## config.mk

```make
export PLATFORM = asap7
export DESIGN_NAME = mac_job_arbiter
export DESIGN_NICKNAME = d
export VERILOG_FILES = /design/src/rtl/mac_arb_pkg.sv /design/src/rtl/rr_arbiter.sv /design/src/rtl/mac_job_arbiter.sv
export SDC_FILE = /design/constraint.sdc
export NUM_CORES = 1
export LEC_CHECK = 0
export BUFFER_PORTS_ARGS = -buffer_cell BUFx4_ASAP7_75t_R
export CORE_UTILIZATION = 45
export CORNER = TC
export DETAILED_ROUTE_END_ITERATION = 10
export PLACE_DENSITY = 0.74
export SLEW_MARGIN = 15
export SYNTH_ARGS = -nofsm -noshare
export SYNTH_HDL_FRONTEND = slang
export SYNTH_SLANG_ARGS = --single-unit
```

## constraint.sdc

```tcl
# times in ps, capacitances in fF
create_clock -name clk -period 510 [get_ports clk]
set_clock_uncertainty 15 [all_clocks]
set_input_delay 25.5 -clock clk [delete_from_list [all_inputs] [get_ports clk]]
set_output_delay 25.5 -clock clk [all_outputs]
set_load 3 [all_outputs]
```

## src/rtl/mac_arb_pkg.sv

```systemverilog
// mac_arb_pkg
//   Shared types and default sizes for the MAC job arbiter.
//   state_e : job FSM states (IDLE, GRANT, CLEAR, STREAM, DRAIN, DONE)
//   DEFAULT_* : default operand/accumulator/length widths and MAC latency
package mac_arb_pkg;

  localparam int unsigned DEFAULT_DATA_W  = 8;
  localparam int unsigned DEFAULT_ACC_W   = 16;
  localparam int unsigned DEFAULT_LEN_W   = 4;
  localparam int unsigned DEFAULT_MAC_LAT = 3;

  typedef enum logic [2:0] {
    IDLE,
    GRANT,
    CLEAR,
    STREAM,
    DRAIN,
    DONE
  } state_e;

endpackage

```

## src/rtl/rr_arbiter.sv

```systemverilog
// rr_arbiter
//   Combinational round-robin pick: first set req bit at or after rr_ptr,
//   wrapping around.
//   req    : request vector
//   rr_ptr : search start position
//   owner  : index of the picked requester (0 when none)
//   found  : a request was picked
module rr_arbiter
  import mac_arb_pkg::*;
#(
  parameter int unsigned NREQ = 4
) (
  input  logic [NREQ-1:0]         req,
  input  logic [$clog2(NREQ)-1:0] rr_ptr,
  output logic [$clog2(NREQ)-1:0] owner,
  output logic                    found
);

  localparam int unsigned IDW = $clog2(NREQ);

  logic [IDW-1:0] cand;

  always_comb begin
    owner = '0;
    found = 1'b0;
    cand  = '0;
    for (int unsigned k = 0; k < NREQ; k++) begin
      cand = IDW'((32'(rr_ptr) + k) % NREQ);
      if (!found && req[cand]) begin
        found = 1'b1;
        owner = cand;
      end
    end
  end

endmodule

```

## src/rtl/mac_job_arbiter.sv

```systemverilog
// mac_job_arbiter
//   Shares one signed multiply-accumulate pipeline between NREQ requesters.
//   Jobs are picked round-robin; each job clears the accumulator, streams
//   its operand pairs into the MAC, waits for all results and returns the
//   final sum with a sticky overflow flag and the owner ID.
//
//   Optional feature: define MAC_ARB_TIMEOUT_EN to add a stall watchdog
//   (TIMEOUT cycles without handshake or MAC result aborts the job) and
//   the res_timeout output.
//
// Ports
//   clk, reset            : clock, synchronous active-high reset
//   req / req_len / gnt   : job request, job length, one-cycle grant
//   op_a/op_b/op_valid    : per-requester operand pair stream
//   op_ready              : operand pair accepted (owner's bit only)
//   mac_clear             : MAC synchronous clear (held during reset)
//   mac_a/mac_b/mac_valid_in : operand pair to the MAC
//   mac_f/mac_overflow/mac_valid_out : MAC result
//   res_f/res_ovf/res_id/res_valid   : job result, one-cycle pulse
//   res_timeout           : job aborted by watchdog (MAC_ARB_TIMEOUT_EN only)
//   busy                  : FSM not in IDLE
module mac_job_arbiter
  import mac_arb_pkg::*;
#(
  parameter int unsigned NREQ    = 4,
  parameter int unsigned DATA_W  = DEFAULT_DATA_W,
  parameter int unsigned ACC_W   = DEFAULT_ACC_W,
  parameter int unsigned LEN_W   = DEFAULT_LEN_W,
  parameter int unsigned MAC_LAT = DEFAULT_MAC_LAT,
  parameter int unsigned TIMEOUT = 64
) (
  input  logic                    clk,
  input  logic                    reset,
  input  logic [NREQ-1:0]         req,
  input  logic [NREQ*LEN_W-1:0]   req_len,
  output logic [NREQ-1:0]         gnt,
  input  logic [NREQ*DATA_W-1:0]  op_a,
  input  logic [NREQ*DATA_W-1:0]  op_b,
  input  logic [NREQ-1:0]         op_valid,
  output logic [NREQ-1:0]         op_ready,
  output logic                    mac_clear,
  output logic [DATA_W-1:0]       mac_a,
  output logic [DATA_W-1:0]       mac_b,
  output logic                    mac_valid_in,
  input  logic [ACC_W-1:0]        mac_f,
  input  logic                    mac_overflow,
  input  logic                    mac_valid_out,
  output logic [ACC_W-1:0]        res_f,
  output logic                    res_ovf,
  output logic [$clog2(NREQ)-1:0] res_id,
  output logic                    res_valid,
`ifdef MAC_ARB_TIMEOUT_EN
  output logic                    res_timeout,
`endif
  output logic                    busy
);

  localparam int unsigned IDW = $clog2(NREQ);

  state_e          state;
  logic [IDW-1:0]  owner_q;
  logic [IDW-1:0]  rr_ptr;
  logic [IDW-1:0]  pick;
  logic [IDW-1:0]  ptr_nx;
  logic            found;
  logic [LEN_W-1:0] len_q;
  logic [LEN_W:0]  len_ext;
  logic [LEN_W:0]  issued;
  logic [LEN_W:0]  issued_nx;
  logic [LEN_W:0]  returned;
  logic [LEN_W:0]  returned_nx;
  logic            ovf_sticky;
  logic            hs;

  logic [DATA_W-1:0] a_arr   [NREQ];
  logic [DATA_W-1:0] b_arr   [NREQ];
  logic [LEN_W-1:0]  len_arr [NREQ];

  rr_arbiter #(
    .NREQ(NREQ)
  ) u_rr (
    .req   (req),
    .rr_ptr(rr_ptr),
    .owner (pick),
    .found (found)
  );

  always_comb begin
    for (int unsigned i = 0; i < NREQ; i++) begin
      a_arr[i]   = op_a[i*DATA_W +: DATA_W];
      b_arr[i]   = op_b[i*DATA_W +: DATA_W];
      len_arr[i] = req_len[i*LEN_W +: LEN_W];
    end
  end

  always_comb begin
    len_ext     = {1'b0, len_q};
    hs          = (state == STREAM) && op_valid[owner_q] && op_ready[owner_q];
    issued_nx   = issued + {{LEN_W{1'b0}}, hs};
    returned_nx = returned + {{LEN_W{1'b0}}, mac_valid_out};
    ptr_nx      = (owner_q == IDW'(NREQ - 1)) ? '0 : owner_q + 1'b1;
  end

`ifdef MAC_ARB_TIMEOUT_EN
  localparam int unsigned STALL_W = $clog2(TIMEOUT + 1);

  logic [STALL_W-1:0] stall_cnt;
  logic [STALL_W-1:0] stall_nx;
  logic               stall_hit;

  always_comb begin
    stall_nx  = (hs || mac_valid_out) ? '0 : stall_cnt + 1'b1;
    stall_hit = ((state == STREAM) || (state == DRAIN)) && (stall_nx == STALL_W'(TIMEOUT));
  end
`endif

  always_ff @(posedge clk) begin
    if (reset) begin
      state        <= IDLE;
      owner_q      <= '0;
      rr_ptr       <= '0;
      len_q        <= '0;
      issued       <= '0;
      returned     <= '0;
      ovf_sticky   <= 1'b0;
      gnt          <= '0;
      op_ready     <= '0;
      mac_clear    <= 1'b1;
      mac_a        <= '0;
      mac_b        <= '0;
      mac_valid_in <= 1'b0;
      res_f        <= '0;
      res_ovf      <= 1'b0;
      res_id       <= '0;
      res_valid    <= 1'b0;
      busy         <= 1'b0;
`ifdef MAC_ARB_TIMEOUT_EN
      stall_cnt    <= '0;
      res_timeout  <= 1'b0;
`endif
    end else begin
      gnt          <= '0;
      op_ready     <= '0;
      mac_clear    <= 1'b0;
      mac_a        <= '0;
      mac_b        <= '0;
      mac_valid_in <= 1'b0;
      res_valid    <= 1'b0;
`ifdef MAC_ARB_TIMEOUT_EN
      res_timeout  <= 1'b0;
`endif
      case (state)
        IDLE: begin
          if (found) begin
            owner_q    <= pick;
            len_q      <= len_arr[pick];
            gnt[pick]  <= 1'b1;
            busy       <= 1'b1;
            state      <= GRANT;
          end
        end
        GRANT: begin
          rr_ptr    <= ptr_nx;
          mac_clear <= 1'b1;
          state     <= CLEAR;
        end
        CLEAR: begin
          issued     <= '0;
          returned   <= '0;
          ovf_sticky <= 1'b0;
`ifdef MAC_ARB_TIMEOUT_EN
          stall_cnt  <= '0;
`endif
          if (len_q == '0) begin
            res_f     <= '0;
            res_ovf   <= 1'b0;
            res_id    <= owner_q;
            res_valid <= 1'b1;
            state     <= DONE;
          end else begin
            op_ready[owner_q] <= 1'b1;
            state             <= STREAM;
          end
        end
        STREAM: begin
          ovf_sticky <= ovf_sticky | mac_overflow;
          returned   <= returned_nx;
          issued     <= issued_nx;
          if (hs) begin
            mac_a        <= a_arr[owner_q];
            mac_b        <= b_arr[owner_q];
            mac_valid_in <= 1'b1;
          end
          // op_ready is registered, so it is computed from the post-handshake count
          if (issued_nx == len_ext) begin
            state <= DRAIN;
          end else begin
            op_ready[owner_q] <= 1'b1;
          end
        end
        DRAIN: begin
          ovf_sticky <= ovf_sticky | mac_overflow;
          returned   <= returned_nx;
          if (mac_valid_out && (returned_nx == len_ext)) begin
            res_f     <= mac_f;
            res_ovf   <= ovf_sticky | mac_overflow;
            res_id    <= owner_q;
            res_valid <= 1'b1;
            state     <= DONE;
          end
        end
        DONE: begin
          busy  <= 1'b0;
          state <= IDLE;
        end
        default: begin
          busy  <= 1'b0;
          state <= IDLE;
        end
      endcase
`ifdef MAC_ARB_TIMEOUT_EN
      if ((state == STREAM) || (state == DRAIN)) begin
        stall_cnt <= stall_nx;
      end
      // Watchdog overrides whatever STREAM/DRAIN decided this cycle
      if (stall_hit) begin
        op_ready    <= '0;
        res_f       <= '0;
        res_ovf     <= 1'b1;
        res_id      <= owner_q;
        res_valid   <= 1'b1;
        res_timeout <= 1'b1;
        state       <= DONE;
      end
`endif
    end
  end

  // A stall limit not exceeding the MAC latency would abort every job
  a_cfg_ok: assert property (@(posedge clk)
    (NREQ >= 2) && (NREQ <= 8) && (MAC_LAT >= 1) && (TIMEOUT > MAC_LAT));

endmodule

```

# After elaboration in Yosys (flattened, before gate mapping)
# Cells that the tools add are included.
[word_totals]
regBits = 69
inputBits = 108
wordCells = 139
[classes]
n_addsub = 6
n_lt_le_gt_ge = 10
n_eq_ne = 11
n_mux = 61
bitwise = 8
reduce_logical = 25
[ops]
columns = ["cell", "count"]
rows = [
  ["8-bit binary-select mux with 2-bit select", 2],
  ["16-bit two-way mux", 2],
  ["8-bit two-way mux", 4],
  ["16-bit one-hot mux with 2 select lines", 1],
  ["5-bit one-hot mux with 2 select lines", 2],
  ["1-bit two-way mux", 19],
  ["2-bit by 3-bit < comparator with 1-bit output (second input constant)", 6],
  ["4-bit two-way mux", 4],
  ["3-bit one-hot mux with 5 select lines", 1],
  ["2-bit two-way mux", 7],
  ["1-bit binary-select mux with 2-bit select", 6],
  ["3-bit two-way mux", 4],
  ["5-bit by 1-bit adder with 5-bit output", 2],
  ["5-bit by 4-bit equality test with 1-bit output", 2],
  ["4-bit binary-select mux with 2-bit select", 1],
  ["1-bit logical AND", 8],
  ["1-bit one-hot mux with 2 select lines", 4],
  ["4-bit one-hot mux with 2 select lines", 1],
  ["3-bit by 2-bit equality test with 1-bit output (second input constant)", 2],
  ["3-bit >= comparator (second input constant)", 2],
  ["2-bit inequality test (second input constant)", 3],
  ["2-bit NOT with 3-bit output", 2],
  ["3-bit AND reduction", 2],
  ["2-bit nonzero test", 3],
  ["other kinds (18)", 31],
]

# Depth between registers and ports, before layout
# Gate-level depths: netlist of the first run.
[logic_depth]
depth_word = 16
ltp_mapped = 10

# Hierarchy
# A second synthesis of the first run with hierarchy kept.
[hier_totals]
hier_cells = 488
hier_area_um2 = 56.687
[modules_own_cells]
columns = ["module", "instances", "cells_each", "area_each_um2", "seq_area_each_um2"]
rows = [
  ["mac_job_arbiter", 1, 475, 55.491, 20.120],
  ["rr_arbiter", 1, 13, 1.196, 0.000],
]

# Worst setup path before layout of the first run
# Ideal clock, no wire load.
[synth_timing]
path_type = "register to register"
from = "register returned[1]"
to = "register res_f[10]"
setup_time_ps = 20.4
arrival_ps = 327.4
t_required_ps = 474.6
path_slack_ps = 147.2
stages_incl_launch_ff = 9
n_path_buf = 1
cell_sequence = "DFFHQNx1 OR4x2 OR4x1 OA211x2 OAI21x1 AND3x4 AND2x4 BUFx12f AO32x2"
[synth_via]
elab_chain_cells = 5
[synth_rtl]
columns = ["element", "line_no", "source"]
rows = [
  ["start, declared", "mac_job_arbiter.sv:70", "logic [LEN_W:0] returned;"],
  ["start signal, assigned", "mac_job_arbiter.sv:187", "returned <= returned_nx;"],
  ["start signal, assigned", "mac_job_arbiter.sv:203", "returned <= returned_nx;"],
  ["5-bit by 1-bit adder with 5-bit output", "mac_job_arbiter.sv:100", "returned_nx = returned + {{LEN_W{1'b0}}, mac_valid_out};"],
  ["5-bit by 4-bit equality test with 1-bit output", "mac_job_arbiter.sv:204", "if (mac_valid_out && (returned_nx == len_ext)) begin"],
  ["1-bit logical AND", "mac_job_arbiter.sv:204", ""],
  ["2-bit inequality test (no source line)", "n/a", ""],
  ["3-bit AND reduction (no source line)", "n/a", ""],
  ["end signal, assigned", "mac_job_arbiter.sv:205", "res_f <= mac_f;"],
  ["end, declared", "mac_job_arbiter.sv:48", "output logic [ACC_W-1:0] res_f,"],
]
# No other way between the ends.
# A chain may end at the register's enable or synchronous reset.

# Final worst setup path of the first run
[layout_timing]
from = "register owner_q[0]"
to = "register op_ready[3]"
[layout_via]
elab_chain_cells = 8
[layout_rtl]
columns = ["element", "line_no", "source"]
rows = [
  ["start, declared", "mac_job_arbiter.sv:61", "logic [IDW-1:0] owner_q;"],
  ["start signal, assigned", "mac_job_arbiter.sv:155", "owner_q <= pick;"],
  ["1-bit binary-select mux with 2-bit select", "mac_job_arbiter.sv:98", "hs = (state == STREAM) && op_valid[owner_q] && op_ready[owner_q];"],
  ["1-bit two-way mux (implied by the code)", "mac_job_arbiter.sv:98", ""],
  ["1-bit logical AND (2 in series)", "mac_job_arbiter.sv:98", ""],
  ["5-bit by 1-bit adder with 5-bit output", "mac_job_arbiter.sv:99", "issued_nx = issued + {{LEN_W{1'b0}}, hs};"],
  ["5-bit by 4-bit equality test with 1-bit output", "mac_job_arbiter.sv:195", "if (issued_nx == len_ext) begin"],
  ["4-bit two-way mux", "mac_job_arbiter.sv:195", ""],
  ["4-bit one-hot mux with 2 select lines *", "mac_job_arbiter.sv:152", "case (state)"],
  ["end signal, assigned", "mac_job_arbiter.sv:127", "op_ready <= '0;"],
  ["end signal, assigned", "mac_job_arbiter.sv:143", "op_ready <= '0;"],
  ["end signal, assigned by index", "mac_job_arbiter.sv:198", "op_ready[owner_q] <= 1'b1;"],
  ["end, declared", "mac_job_arbiter.sv:40", "output logic [NREQ-1:0] op_ready,"],
]
# Every way passes the cells marked *; elsewhere a longest branch is shown, timed or not. The select of a mux whose other input is x is not followed.

==> reports/results.tsv, run 1 <==
stage	metric	value	unit
outcome	status	finished clean	
die	Die Span Y	13.10	um
hold_path	min-delay worst type	input pin to flop	
timing	Relative slew margins	61.85	%
setup_path	FF-to-FF Start	owner_q[0]$_SDFFE_PP0P_	
logic_synthesis	Post-Synthesis Cells	458	
clock_tree	CTS max path bufs	2	
power	leakage	76.01	nW
die	Cell Rows	40	
logic_synthesis	syn nets	566	
route	Routed Antenna Nets	0	
setup_path	crit end category	flop	
die	Core Region	119.6	sq um
route	Initial DRT Pass Iterations	4	
route	Routed Wire Length	1323	um
setup_path	Startpoint Class	flop	
setup_path	start point of the critical path	owner_q[0]$_SDFFE_PP0P_	
timing	period utilisation layout	80.17	%
clock_tree	clock latency on the worst-skew pair	63	ps
grt	global-route wire length before repair	2109	um
clock_tree	CTS resizes	0	
route	WL per Instance	1.807	um
logic_synthesis	Mapped Area	55.46	sq um
logic_synthesis	FF+latch count, synth	69	
grt	gr usage total	9.536	%
clock_tree	clock sink count	69	
timing	Setup TNS	0	ps
power	total power	0.5862	mW
power	worst vdd ir	3.903	mV
route	via count	4787	
hold_path	hold path startpoint	reset	
logic_synthesis	post-synthesis sequential area ratio	36.28	%
route	Post-route DRC	0	
grt	M4 Use GR	3.080	%
setup_path	Worst Path Max Fanout	18	
die	Die Area	171.6	sq um
die	Starting Density	46.39	%
power	P per Cell Area	7617	nW/um^2
logic_synthesis	synth unique cells	37	
grt	M2 Use GR	20.52	%
timing	Tmin final	408.9	ps
die	Ports	155	
logic_synthesis	Synth Warn #	1	
setup_path	Worst Path Required	545	ps
placed_design	# port buffers	154	
timing	Final Max Slew Viols	0	
grt	GRT overflow	0	
logic_synthesis	Async SR Flop Fraction	0	%
route	vias per std cell	6.540	
timing	Achievable Freq	2446	MHz
layout	proportion of layout cells with a drive suffix above 1	55.06	%
layout	Layout Nets	755	
layout	synth-to-layout area growth	38.75	%
placed_design	GP Congestion	0.5571	
grt	grt M3 use	19.07	%
timing	final hold vios	0	
clock_tree	root buf cell	BUFx4	
placed_design	post-DP HPWL	1014	um
timing	setup-violating endpoint count in the final report	0	
layout	Layout Utilization	64.37	%
clock_tree	H-tree depth	3	
logic_synthesis	syn avg cell area	0.1211	sq um
grt	global route hottest layer	M2	
route	Starting DRT DRC Count	127	
timing	worst slew pin tran	122.1	ps
run	Max Cap Violations	0	
setup_path	WS Path Type	flop to flop	
timing	RSZ-0062 raised after global routing	no	
logic_synthesis	top_reg_cell synth	DFFHQNx1	
clock_tree	CTS buffer count	9	
setup_path	Arr. time, crit path	444	ps
grt	largest net degree at the start of global routing	28	
die	Die Span X	13.10	um
clock_tree	CTS tree	built	
layout	ANT cells	0	
grt	vias in the first global route	4733	
clock_tree	clock-pin slew on the worst setup and hold paths	25	ps
synth_stat cells, types with 2 or more instances:
cell      instances  area share [%]
OAI21x1           7             1.5
XNOR2x2           6             1.7
INVx1            68             5.4
AO221x1           5             1.3
OR2x2            21             3.3
NOR2x1           12             1.9
OR4x1             4            0.74
AND4x1            4            0.74
AOI211x1          2            0.63
NAND2x1          19             3.0
BUFx2            19             2.5
AO21x1           58             9.1
OA211x2          33             6.9
AO32x1            9             1.9
AO32x2            9             2.1
DFFHQNx1         69              36
XOR2x2            4             1.2
OR3x1             8             1.3
OA21x2            8             1.5
AND2x2           52             8.2
AO22x1            5             1.2
AOI21x1           7             1.5
AND3x1           13             2.1
INVx2             3            0.32
cell families (layout without fill, tap and decap cells):
family          count (synthesis)  in the layout  share of synthesized area (%)
compound gates                146            146                          28.73
buf+inv                        93            287                          9.122
xor+xnor                       10             10                          2.892
simple gates                  140            140                          22.98
flops                          69             69                          36.28
routing by layer:
metal / part of all wire, % / vias up / wire, um
M1: - / 1942 / -
M2: 36 / 2445 / 482
M3: 48 / 303 / 629
M4: 10 / 97 / 132
M5: 5.9 / 0 / 78
M6: 0 / 0 / 0
M7: 0 / - / 0
flip-flops by register name, summed over array words and instances (netlist names), 2 cells and up:
| signal | cells |
|---|---|
| gnt | 4 |
| issued | 5 |
| len_q | 4 |
| mac_a | 8 |
| mac_b | 8 |
| op_ready | 4 |
| owner_q | 2 |
| res_f | 16 |
| res_id | 2 |
| returned | 5 |
| rr_ptr | 2 |
| state | 3 |
layout make-up:
type                       instances  area (sq um)
multi-input combinational        296         30.28
clock inverter                     5        0.4811
tap                               80         2.333
fill                             664         42.60
clock buffer                      11         1.473
sequential                        69         20.12
timing repair buffer             200         19.11
inverter                          71         3.149
metrics by stage:
stage	setup slack (ps)	hold WS, ps	instances	instance area, sq um
6_report	101.1	1.491	732	76.95
3_3_place_gp	110.0	44.45	673	71.86
3_5_place_dp	102.5	45.24	673	71.86
4_1_cts	103.6	0.7755	726	76.52
2_1_floorplan	147.2	20.91	458	55.46
5_1_grt	88.58	0.04174	732	76.95
critical path, stage by stage, from the launching register on:
cell and delay, ps:
DFFHQNx1 100, INVx2 51, AO21x1 26, AND4x1 43
NOR2x1 38, NAND3x1 29, AO221x1 33, OA31x2 34
AND3x1 25
worst paths after layout:
| check | slack, ps | endpoint | depth (start not counted) |
|---|---|---|---|
| setup / recovery | 101 | op_ready[3]$_SDFF_PP0_ | 8 |
| hold / removal | 1 | returned[0]$_SDFFE_PP0P_ | 4 |
| setup reg to reg | 101 | op_ready[3]$_SDFF_PP0_ | 8 |
| hold reg to reg | 49 | res_f[6]$_SDFFE_PP0P_ | 2 |
cells in the final DEF, fill, tap and decap left out, types with 2 or more instances in the layout:
cell type / instances
INVx1: 68
AOI211x1: 2
OA211x2: 33
OAI21x1: 7
NOR2x1: 12
AND3x1: 13
OR2x2: 21
BUFx3: 3
AOI21x1: 7
AND2x2: 52
XOR2x2: 4
AO221x1: 5
BUFx4: 163
DFFHQNx1: 69
AO32x2: 9
AO32x1: 9
OR4x1: 4
NAND2x1: 19
OR3x1: 8
INVx2: 3
OA21x2: 8
XNOR2x2: 6
INVx3: 2
AO21x1: 58
AND4x1: 4
BUFx2: 43
INVx6: 2
AO22x1: 5
power by group:
group	total (mW)	internal (mW)	switching (mW)
Sequential	0.205	0.187	0.0188
Clock	0.124	0.0603	0.0635
Combinational	0.257	0.139	0.118
Total	0.586	0.386	0.200
what timing repair did:
action | in CTS | in global routing
hold buffers | 37 | 6
endpoints found under the hold margin | 22 | 6
setup buffers | 0 | 0
Note: power is estimated with default switching activity, not from simulation.
==> run 2: changes to the inputs <==
==> constraint.sdc (replaced) <==
# times in ps, capacitances in fF
create_clock -name clk -period 403 [get_ports clk]
set_clock_uncertainty 15 [all_clocks]
set_input_delay 20.15 -clock clk [delete_from_list [all_inputs] [get_ports clk]]
set_output_delay 20.15 -clock clk [all_outputs]
set_load 3 [all_outputs]
==> reports/results.tsv, run 2 (same netlist as run 1, synthesis figures left out) <==
stage	metric	value	unit
layout	top flop regs	res_f: 16 flops, mac_a: 8 flops, mac_b: 8 flops	
layout	most common cell after layout, fill and taps aside	BUFx4	
die	Starting Density	46.39	%
timing	Relative slew margins	73.18	%
route	vias per std cell	6.413	
setup_path	Worst Path Max Fanout	10	
layout	largest register by flop count	res_f	
timing	worst slew pin tran	85.83	ps
setup_path	Worst Path Required	440	ps
setup_path	WS Path Type	flop to flop	
route	Starting DRT DRC Count	101	
layout	Layout Utilization	66.98	%
power	combinational share of power	42.2	%
timing	Tmin final	374.2	ps
timing	Final Max Slew Viols	0	
power	Clk pwr share	26.5	%
grt	gr usage total	9.995	%
timing	WHS	4.167	ps
die	Ports	155	
timing	Achievable Freq	2672	MHz
die	Cell Rows	40	
layout	Largest register FFs	16	
hold_path	hold path depth	4	
setup_path	critical path's top delay family	simple AND/OR/NAND/NOR gates	
layout	ANT cells	0	
hold_path	Hold EP	res_f[15]$_SDFFE_PP0P_	
power	worst vdd ir	5.566	mV
clock_tree	clock latency on the worst-skew pair	64	ps
route	Routed Antenna Nets	0	
power	Pint	0.5623	mW
setup_path	reg2reg setup slack	29	ps
die	Die Area	171.6	sq um
setup_path	Reg2Reg Capture Point	op_ready[0]$_SDFF_PP0_	
power	NetSw	0.2523	mW
clock_tree	Setup Buffers After CTS	0	
placed_design	post-DP HPWL	1025	um
clock_tree	clock sink count	69	
setup_path	crit path max-delay cell type	DFFHQNx1	
power	Switching Fraction	30.97	%
power	total power	0.8146	mW
setup_path	crit-path cells	NAND2x1 > OA211x2 > AND4x1 > NOR2x1 > NAND3x1 > AO221x1 > OA31x2 > AND3x1	
hold_path	hold path startpoint	mac_f[15]	
layout	Layout Nets	784	
power	leakage	80.32	nW
clock_tree	clock-pin slew on the worst setup and hold paths	23	ps
grt	global-route wire length before repair	2188	um
timing	setup-violating endpoint count in the final report	0	
setup_path	slowest stage delay, CP	85	ps
setup_path	crit end category	flop	
placed_design	GP Congestion	0.5772	
layout	most frequent cells in the layout	163 x BUFx4, 69 x DFFHQNx1, 68 x INVx1, 63 x BUFx2, 58 x AO21x1	
clock_tree	H-tree depth	3	
grt	largest net degree at the start of global routing	27	
die	Die Span Y	13.10	um
power	P per Cell Area	10170	nW/um^2
die	Die Span X	13.10	um
grt	vias in the first global route	4819	
clock_tree	CTS buffer count	9	
run	Max Cap Violations	0	
layout	fillers	577	
timing	RSZ-0062 raised after global routing	no	
placed_design	# port buffers	154	
clock_tree	CTS max path bufs	2	
route	Routed Wire Length	1387	um
timing	period utilisation layout	92.86	%
timing	Setup TNS	0	ps
grt	GRT overflow	0	
setup_path	R2R cell count	8	
setup_path	Arr. time, crit path	411	ps
setup_path	worst path bufs/invs	0	
outcome	status	finished clean	
route	WL per Instance	1.823	um
die	Core Region	119.6	sq um
clock_tree	root buf cell	BUFx4	
clock_tree	CTS tree	built	
layout	synth-to-layout area growth	44.38	%
timing	final hold vios	0	
hold_path	min-delay worst type	input pin to flop	
setup_path	Startpoint Class	flop	
route	Post-route DRC	0	
setup_path	FF-to-FF Start	owner_q[0]$_SDFFE_PP0P_	
layout	proportion of layout cells with a drive suffix above 1	56.98	%
power	sequential group share of total power	31.3	%
route	Initial DRT Pass Iterations	4	
setup_path	start point of the critical path	owner_q[0]$_SDFFE_PP0P_	
route	via count	4880	
-- run 2: changes by cell type in the layout (fill, tap and decap cells not counted) --
cell and delta:
BUFx2 +20, BUFx3 +9, BUFx10 +2, BUFx24 +2, INVx6 -2, INVx3 -1
INVx5 -1
-- run 2: worst max-delay path by stage --
stage,to,depth (start not counted)
floorplan,res_f[10]$_SDFFE_PP0P_,8
global placement,op_ready[3]$_SDFF_PP0_,8
detailed placement,op_ready[0]$_SDFF_PP0_,8
CTS,op_ready[3]$_SDFF_PP0_,8
global route,op_ready[3]$_SDFF_PP0_,8
finish,op_ready[0]$_SDFF_PP0_,8
-- run 2: cell type report --
cell class / instances / area [sq um] / share of cell area (%)
multi-input cells: 296 / 30.28 / 37.82
repair buffers: 229 / 21.36 / 26.68
flip-flops and latches: 69 / 20.12 / 25.13
inverters: 71 / 3.149 / 3.933
clock buffers: 15 / 2.756 / 3.441
well taps: 80 / 2.333 / 2.913
clock inverters: 1 / 0.07290 / 0.09104
-- run 2: routing by layer --
layer	track usage, %	wire, um
M2	20.63	490
M3	19.78	643
M4	4.525	157
M5	4.183	95
M6	0	0
M7	0	0
-- run 2: repair_timing --
| action | in CTS | in global routing |
|---|---|---|
| hold buffers | 59 | 4 |
| gates resized for setup | 0 | 0 |
| endpoints found under the hold margin | 44 | 4 |
-- run 2: per-stage QoR --
step                std cells  instance area [sq um]  worst slack, ps
global placement          682                  72.65            42.06
finish                    761                  80.07            28.77
floorplan                 458                  55.46            40.19
CTS                       757                  79.78            32.58
global route              761                  80.07            22.76
detailed placement        682                  72.65            32.14
-- run 2: power groups by stage --
| stage | Sequential (mW) | Combinational (mW) | Clock (mW) |
|---|---|---|---|
| global route | 0.257 | 0.359 | 0.224 |
| detailed placement | 0.264 | 0.332 | 0 |
| finish | 0.255 | 0.343 | 0.216 |
| floorplan | 0.259 | 0.272 | 0 |
| global placement | 0.264 | 0.329 | 0 |
| CTS | 0.255 | 0.343 | 0.217 |
-- run 2: worst min-delay path: cells and delay by family --
family,cells,cell delay (ps)
AO/OA/AOI/OAI,1,21
buffers and inverters,3,57
==> run 3: changes to the inputs <==
--- a/config.mk
+++ b/config.mk
@@ -6,10 +6,12 @@
 export NUM_CORES = 1
 export LEC_CHECK = 0
 export BUFFER_PORTS_ARGS = -buffer_cell BUFx4_ASAP7_75t_R
-export CORE_UTILIZATION = 45
+export CELL_PAD_IN_SITES_DETAIL_PLACEMENT = 2
+export CELL_PAD_IN_SITES_GLOBAL_PLACEMENT = 2
+export CORE_UTILIZATION = 31
 export CORNER = TC
 export DETAILED_ROUTE_END_ITERATION = 10
-export PLACE_DENSITY = 0.74
+export PLACE_DENSITY_LB_ADDON = 0.1
 export SLEW_MARGIN = 15
 export SYNTH_ARGS = -nofsm -noshare
 export SYNTH_HDL_FRONTEND = slang
==> reports/results.tsv, run 3 (same netlist as run 1, synthesis figures left out) <==
stage	metric	value	unit
outcome	status	finished clean	
route	M2 WL	624	um
route	M3 wire len	799	um
timing	Achievable Freq	2642	MHz
timing	Setup TNS	0	ps
hold_path	min-delay worst type	input pin to flop	
route	Routed Antenna Nets	0	
clock_tree	Setup Buffers After CTS	0	
layout	most common cell after layout, fill and taps aside	BUFx4	
die	Core Region	176.5	sq um
power	NetSw	0.2588	mW
clock_tree	H-tree depth	3	
setup_path	Worst Path Required	440	ps
timing	final hold vios	0	
layout	top flop regs	res_f: 16 flops, mac_a: 8 flops, mac_b: 8 flops	
clock_tree	clock sink count	69	
route	via count	4879	
die	Die Span X	15.38	um
timing	WHS	4.385	ps
grt	M2 Use GR	17.61	%
setup_path	WS Path Type	flop to flop	
die	Ports	155	
placed_design	post-DP HPWL	1224	um
route	Routed Wire Length	1634	um
grt	M4 Use GR	2.590	%
layout	fillers	1201	
route	routed wl M4	103	um
setup_path	Startpoint Class	flop	
setup_path	Arr. time, crit path	415	ps
layout	proportion of layout cells with a drive suffix above 1	57.12	%
setup_path	reg2reg setup slack	24	ps
grt	global route hottest layer	M3	
layout	Largest register FFs	16	
layout	largest register by flop count	res_f	
grt	vias in the first global route	5225	
grt	global-route wire length before repair	2547	um
die	Die Span Y	15.38	um
power	P per Cell Area	9534	nW/um^2
route	Initial DRT Pass Iterations	3	
timing	worst slew pin tran	69.40	ps
power	sequential group share of total power	33.8	%
power	total power	0.7598	mW
timing	RSZ-0062 raised after global routing	no	
timing	Relative slew margins	78.31	%
timing	min setup slack post-route	24.46	ps
grt	grt M3 use	17.83	%
timing	setup-violating endpoint count in the final report	0	
timing	Tmin final	378.5	ps
route	Post-route DRC	0	
placed_design	Post-Place Worst Slack	15.38	ps
layout	most frequent cells in the layout	163 x BUFx4, 68 x INVx1, 68 x DFFHQNx1, 64 x BUFx2, 58 x AO21x1	
clock_tree	clock-pin slew on the worst setup and hold paths	25	ps
layout	Layout Utilization	45.16	%
grt	gr usage total	8.695	%
power	Clk pwr share	20.9	%
layout	Layout Nets	784	
setup_path	Worst Path Max Fanout	13	
grt	GRT overflow	0	
route	vias per std cell	6.263	
clock_tree	clock latency on the worst-skew pair	64	ps
layout	ANT cells	0	
layout	synth-to-layout area growth	43.69	%
layout	FF/Latch Area	20.14	sq um
power	Pint	0.5010	mW
clock_tree	CTS buffer count	9	
grt	largest net degree at the start of global routing	26	
die	Die Area	236.4	sq um
timing	period utilisation layout	93.93	%
run	Max Cap Violations	0	
clock_tree	root buf cell	BUFx4	
placed_design	# port buffers	154	
power	worst vdd ir	2.192	mV
route	WL per Instance	2.098	um
die	Cell Rows	49	
power	combinational share of power	45.3	%
layout	Multi-input gate area	30.28	sq um
power	Switching Fraction	34.06	%
placed_design	GP Congestion	0.5434	
clock_tree	CTS tree	built	
timing	Final Max Slew Viols	0	
power	leakage	78.91	nW
setup_path	crit end category	flop	
clock_tree	CTS max path bufs	2	
route	Starting DRT DRC Count	99	
die	Starting Density	31.43	%
## run 3: power by group through the flow
stage	logic (mW)	registers (mW)	clock network, mW
after floorplan	0.272	0.259	0
after global placement	0.332	0.266	0
after detailed placement	0.337	0.266	0
after CTS	0.347	0.257	0.161
after global routing	0.363	0.259	0.168
final	0.344	0.257	0.159
## run 3: path summary, 6_finish.rpt
kind                           startpoint                      end  cells past startpoint
setup reg to reg  owner_q[0]$_SDFFE_PP0P_   op_ready[0]$_SDFF_PP0_                      8
hold / removal               mac_overflow  ovf_sticky$_SDFFE_PP0P_                      5
setup / recovery  owner_q[0]$_SDFFE_PP0P_   op_ready[0]$_SDFF_PP0_                      8
hold reg to reg     res_f[5]$_SDFFE_PP0P_    res_f[5]$_SDFFE_PP0P_                      2
## run 3: per-layer routing
layer	part of all wire [%]	up-vias
M7	0	-
M5	6.5	0
M1	-	2000
M2	38	2574
M4	6.3	96
M3	49	209
M6	0	0
## run 3: layout make-up
class	instances	share of cell area (%)
clock buffers	13	2.067
clock inverters	3	0.3476
inverters	71	3.952
multi-input cells	296	38.00
flip-flops and latches	69	25.27
well taps	98	3.586
repair buffers	229	26.78
## run 3: timing repair
item / CTS / global route
hold buffers: 62 / 2
gates resized for setup: 0 / 1
endpoints found under the setup margin: 0 / 3
hold endpoints to repair: 44 / 2
## run 3: worst max-delay path, cell delays in order (launching register included)
cell	delay, ps
DFFHQNx2	83
INVx2	37
AO21x1	25
AND4x1	41
NOR2x1	39
NAND3x1	29
AO221x1	34
OA31x2	35
AND3x1	26
## run 3: metrics by stage
stage	cells	cell area (sq um)
floorplan	458	55.46
global placement	699	73.09
detailed placement	699	73.09
CTS	777	79.53
global route	779	79.69
finish	779	79.69
